**src/rtl/drive_trip_supervisor_if.sv**
```systemverilog
// Status inputs and actuator outputs of drive_trip_supervisor, bundled as one interface.
// The master modport is the status source; the slave modport is the supervisor itself.
interface drive_trip_supervisor_if;
    logic       start;
    logic       arrived;
    logic       gas_tank_empty;
    logic       cpu_overheated;
    logic       keep_driving;
    logic       shut_off_computer;
    logic       refueling;
    logic       trip_done;
    logic [1:0] state;

    modport master (
        output start, arrived, gas_tank_empty, cpu_overheated,
        input  keep_driving, shut_off_computer, refueling, trip_done, state
    );

    modport slave (
        input  start, arrived, gas_tank_empty, cpu_overheated,
        output keep_driving, shut_off_computer, refueling, trip_done, state
    );
endinterface

```
**src/rtl/drive_trip_supervisor.sv**
```systemverilog
// Trip FSM (IDLE/DRIVE/REFUEL/DONE) with a timed refuel stop and a registered thermal shutdown.
// Define DRIVE_SUP_THERMAL_HOLD_EN to keep shut_off_computer high COOL_CYCLES extra cycles.
module drive_trip_supervisor #(
    parameter int REFUEL_CYCLES = 8,
    parameter int COOL_CYCLES   = 4
) (
    input  logic                     clk,
    input  logic                     resetn,
    drive_trip_supervisor_if.slave   bus
);
    typedef enum logic [1:0] {
        IDLE   = 2'd0,
        DRIVE  = 2'd1,
        REFUEL = 2'd2,
        DONE   = 2'd3
    } state_t;

    localparam int RCW = (REFUEL_CYCLES > 1) ? $clog2(REFUEL_CYCLES) : 1;
    localparam logic [RCW-1:0] REFUEL_LOAD = RCW'(REFUEL_CYCLES - 1);

    if (REFUEL_CYCLES < 1 || COOL_CYCLES < 1) begin : g_bad_params
        $error("drive_trip_supervisor: REFUEL_CYCLES and COOL_CYCLES must be >= 1");
    end

    state_t         state_q;
    logic [RCW-1:0] refuel_cnt_q;
    logic           shut_q;

    always_ff @(posedge clk) begin
        if (!resetn) begin
            state_q      <= IDLE;
            refuel_cnt_q <= '0;
        end else begin
            case (state_q)
                IDLE: begin
                    if (bus.start) state_q <= DRIVE;
                end
                DRIVE: begin
                    // arrival beats an empty tank when both are seen together
                    if (bus.arrived) begin
                        state_q <= DONE;
                    end else if (bus.gas_tank_empty) begin
                        state_q      <= REFUEL;
                        refuel_cnt_q <= REFUEL_LOAD;
                    end
                end
                REFUEL: begin
                    if (refuel_cnt_q != '0) begin
                        refuel_cnt_q <= refuel_cnt_q - 1'b1;
                    end else if (bus.gas_tank_empty) begin
                        refuel_cnt_q <= REFUEL_LOAD;
                    end else begin
                        state_q <= DRIVE;
                    end
                end
                DONE: begin
                    if (!bus.arrived) state_q <= IDLE;
                end
                default: state_q <= IDLE;
            endcase
        end
    end

`ifdef DRIVE_SUP_THERMAL_HOLD_EN
    localparam int CCW = $clog2(COOL_CYCLES + 1);
    localparam logic [CCW-1:0] COOL_LOAD = CCW'(COOL_CYCLES);

    logic [CCW-1:0] cool_cnt_q;

    // Output stays set while the hold counter drains, then clears one cycle after it reaches 0.
    always_ff @(posedge clk) begin
        if (!resetn) begin
            shut_q     <= 1'b0;
            cool_cnt_q <= '0;
        end else if (bus.cpu_overheated) begin
            shut_q     <= 1'b1;
            cool_cnt_q <= COOL_LOAD;
        end else if (cool_cnt_q != '0) begin
            cool_cnt_q <= cool_cnt_q - 1'b1;
        end else begin
            shut_q <= 1'b0;
        end
    end
`else
    always_ff @(posedge clk) begin
        if (!resetn) begin
            shut_q <= 1'b0;
        end else begin
            shut_q <= bus.cpu_overheated;
        end
    end
`endif

    assign bus.keep_driving      = (state_q == DRIVE) && !shut_q;
    assign bus.shut_off_computer = shut_q;
    assign bus.refueling         = (state_q == REFUEL);
    assign bus.trip_done         = (state_q == DONE);
    assign bus.state             = state_q;
endmodule

```
**src/flat_wrapper.sv**
```systemverilog
// flat-port wrapper written by rule: the top's interface ports become plain ports
module drive_trip_supervisor_flat 
#(
    parameter int REFUEL_CYCLES = 8,
    parameter int COOL_CYCLES   = 4
)
  (clk, resetn, bus_start, bus_arrived, bus_gas_tank_empty, bus_cpu_overheated, bus_keep_driving, bus_shut_off_computer, bus_refueling, bus_trip_done, bus_state);
  drive_trip_supervisor_if bus_i ();
  input  logic clk;
  input  logic resetn;
  input wire logic [$bits(bus_i.start)-1:0] bus_start;
  input wire logic [$bits(bus_i.arrived)-1:0] bus_arrived;
  input wire logic [$bits(bus_i.gas_tank_empty)-1:0] bus_gas_tank_empty;
  input wire logic [$bits(bus_i.cpu_overheated)-1:0] bus_cpu_overheated;
  output wire logic [$bits(bus_i.keep_driving)-1:0] bus_keep_driving;
  output wire logic [$bits(bus_i.shut_off_computer)-1:0] bus_shut_off_computer;
  output wire logic [$bits(bus_i.refueling)-1:0] bus_refueling;
  output wire logic [$bits(bus_i.trip_done)-1:0] bus_trip_done;
  output wire logic [$bits(bus_i.state)-1:0] bus_state;
  assign bus_i.start = bus_start;
  assign bus_i.arrived = bus_arrived;
  assign bus_i.gas_tank_empty = bus_gas_tank_empty;
  assign bus_i.cpu_overheated = bus_cpu_overheated;
  assign bus_keep_driving = bus_i.keep_driving;
  assign bus_shut_off_computer = bus_i.shut_off_computer;
  assign bus_refueling = bus_i.refueling;
  assign bus_trip_done = bus_i.trip_done;
  assign bus_state = bus_i.state;
  drive_trip_supervisor #(.REFUEL_CYCLES(REFUEL_CYCLES), .COOL_CYCLES(COOL_CYCLES)) u_core (.clk(clk), .resetn(resetn), .bus(bus_i));
endmodule
```
**config.mk**
```make
export PLATFORM = ihp-sg13g2
export DESIGN_NAME = drive_trip_supervisor_flat
export DESIGN_NICKNAME = d
export VERILOG_FILES = /design/src/rtl/drive_trip_supervisor_if.sv /design/src/rtl/drive_trip_supervisor.sv /design/src/flat_wrapper.sv
export SDC_FILE = /design/constraint.sdc
export NUM_CORES = 1
export LEC_CHECK = 0
export BUFFER_PORTS_ARGS = -buffer_cell sg13g2_buf_4
export CAP_MARGIN = 20
export CORE_AREA = 22 22 85 88
export CTS_BUF_LIST = sg13g2_buf_4
export CTS_CLUSTER_DIAMETER = 60
export DETAILED_ROUTE_END_ITERATION = 8
export DIE_AREA = 0 0 107 110
export GPL_ROUTABILITY_DRIVEN = 0
export PLACE_DENSITY = 0.44
export SYNTH_ARGS = -nofsm -noshare
export SYNTH_HDL_FRONTEND = slang
export SYNTH_SLANG_ARGS = --single-unit
```
**constraint.sdc**
```tcl
create_clock -name clk -period 0.8 [get_ports clk]
set_input_delay 0.08 -clock clk [delete_from_list [all_inputs] [get_ports clk]]
set_output_delay 0.08 -clock clk [all_outputs]
set_load 0.1 [all_outputs]
```
==> out/qor.yml <==
power_and_ir_drop:
  intPower_w: 0.000676
  clkPwrFrac_pct: 24.1
  combPwrFrac_pct: 26.1
  leakage_nw: 197
  swShare_pct: 27.0
  seq_power_share_pct: 49.8
  pwr_density_cell_nw_per_um2: 943
  irDropWorstVdd_mv: 2.53
  p_sw_w: 0.000250
  p_total_w: 0.000926
placed_design:
  dp_slack_ps: 11.2
  io_buffers: 11
  place_hpwl_um: 1180
  placed_cells: 58
logic_synthesis:
  yosysTopAreaCell: "dfrbpq_1"
  yosysSeqAreaShare_pct: 47.0
  synth_most_common_cell: "dfrbpq_1"
  synthCells: 40
  synth_area_leaders: "dfrbpq_1 (47%), a221oi_1 (4.6%), nand3_1 (4.3%)"
  synth_compound_area_share_pct: 14.2
  synth_comb_area_leader: "simple AND/OR/NAND/NOR gates"
  yosysTopAreaCellShare_pct: 47.0
  synth_ff_type: "dfrbpq_1"
  synth_common_cells: "dfrbpq_1 (6), inv_1 (3), nand3_1 (3), nor2_1 (3), nor2b_1 (3)"
  synth_xor_area_share_pct: 0
  synthSimpleGateAreaFrac_pct: 33.3
  syn_area_per_cell_um2: 15.6
  syn_area_um2: 626
  synth_cell_types: 21
  synthMuxAreaShare_pct: 0
  synth_seq_cells: 6
  yosysWarnings: 1
worst_setup_path:
  crit_required_ps: 840
  worst-setup-path-type: "register to register"
  r2r_slack_ps: -10
  arrival_ps: 850
  cp_max_fo: 4
  critPathCaptureType: "register"
  crit_path_start_kind: "register"
drt:
  wl_um: 1580
  wl_metal3_um: 652
  ant_nets: 0
  wl_metal4_um: 109
  wire_per_inst_um: 23.5
  viasPerCell: 5.36
  wl_metal2_um: 813
  firstDrtPassIters: 3
  vias: 359
  drc: 0
  dr.first_iter.drc_count: 18
sta:
  fin_ws_ps: -10.7
  fin_skew_ps: 3.66
  period_minus_slack_ps: 811
  tightest_slew_ps: 154
  maxSlewViolCount: 0
  drv_fanout: 0
  setup_viol_count_final: 1
  fin_crit_sh_pct: 101
  timing.fmax_mhz: 1230
  slew_headroom_pct: 93.9
  hold_viol: 0
  rsz0062_at_grt: "true"
clock_tree:
  cts_hold_buf: 0
  htreeDepth: 1
  clock-sinks: 6
  clock_latency_ps: 160
  cts_buffers: 3
  cts.path.max_buffers: 2
  cts_tree: "done"
  path_clk_slew_ps: 40
  cts_root_buffer: "buf_4"
floorplan:
  die-area_um2: 11800
  rows: 17
  die_x_um: 107
  die_y_um: 110
  io_pins: 12
  nWellTaps: 0
  core_area_um2: 4040
  initial_core_util_pct: 15.5
global_routing:
  grt-ovfl-total: 0
  antenna_found_initial: 0
  grt_usage_pct: 2.03
  grt_first_pass_wirelength_um: 2390
  first_global_vias: 348
  grt_max_degree: 8
layout:
  fillers: 291
  final_nets: 74
  syn_to_final_growth_pct: 56.8
  final_cell_count_no_fill: 67
  fin_util_pct: 24.3
  drive_gt1_share_pct: 41.8
  n_antenna_cell: 0
worst_hold_path:
  min-delay-path-class: "input pin to register"
flow_run:
  maxCapViolCount: 0
run_status:
  status: "finished, violations left"
  violations: "negative setup slack"
==> worst max-delay path: stages, from the launching register on <==
cell and delay (ps):
dfrbpq_2 190, nand2b_2 160, buf_2 120, buf_1 70
a22oi_1 80, a21oi_1 70
==> cell type report <==
class	instances	area [um^2]	share of cell area, %
clock inverter	1	5.44	0.555
clock buffer	3	43.5	4.44
inverter	4	38.1	3.88
timing repair buffer	18	243	24.8
tie	6	43.5	4.44
sequential	6	299	30.5
multi-input combinational	29	308	31.4
==> stage by stage <==
stage               TNS (ps)  hold WS (ps)  area [um^2]
floorplan               -790           167          689
global placement       -11.5           235          864
detailed placement         0           236          864
CTS                        0          62.7          958
global route            -186          61.5          982
finish                 -10.7          65.8          982
==> what timing repair did <==
| item | in CTS | in global routing |
|---|---|---|
| setup buffers | 2 | 3 |
| pin swaps | 0 | 4 |
| gates cloned | 0 | 0 |
| setup endpoints to repair | 4 | 4 |
| gates resized for setup | 5 | 1 |
==> path summary, 6_finish.rpt <==
path	endpoint	cells past startpoint	startpoint
setup / recovery	u_core.refuel_cnt_q[0]	5	u_core.bus.state[0]
hold / removal	u_core.bus.shut_off_computer	2	bus_cpu_overheated
setup reg to reg	u_core.refuel_cnt_q[0]	5	u_core.bus.state[0]
hold reg to reg	u_core.bus.state[1]	2	u_core.bus.state[0]
==> power groups by stage <==
stage	Clock (W)	Sequential, W	Combinational, W
CTS	0.000230	0.000461	0.000234
floorplan	0	0.000507	0.000105
detailed placement	0	0.000465	0.000216
global route	0.000244	0.000464	0.000256
global placement	0	0.000465	0.000215
finish	0.000223	0.000461	0.000242
==> flip-flops by register name, summed over array words and instances (netlist names) <==
signal                        count
u_core.bus.shut_off_computer      1
u_core.bus.state                  2
u_core.refuel_cnt_q               3
==> layer usage <==
layer / track usage, % / share of wire (%)
Metal4: 0.408 / 6.9
Metal3: 2.87 / 41
Metal5: 0 / 0
Metal2: 5.15 / 52
==> cells by family (layout without fill, tap and decap cells) <==
logic type	count (synthesis)	count (layout)
buffers and inverters	4	26
other	1	6
DFF	6	6
and+or+nand+nor	21	21
AOI/OAI and AO/OA	8	8
==> cells in the final DEF (no fill, tap or decap), types with 3 or more instances in the layout <==
cell and instances:
buf_1 4, dfrbpq_2 3, dfrbpq_1 3, nor2b_1 3, nand3_1 3, buf_2 3
buf_8 3, tiehi 6, buf_4 11
Power figures use the tool's default switching activity.
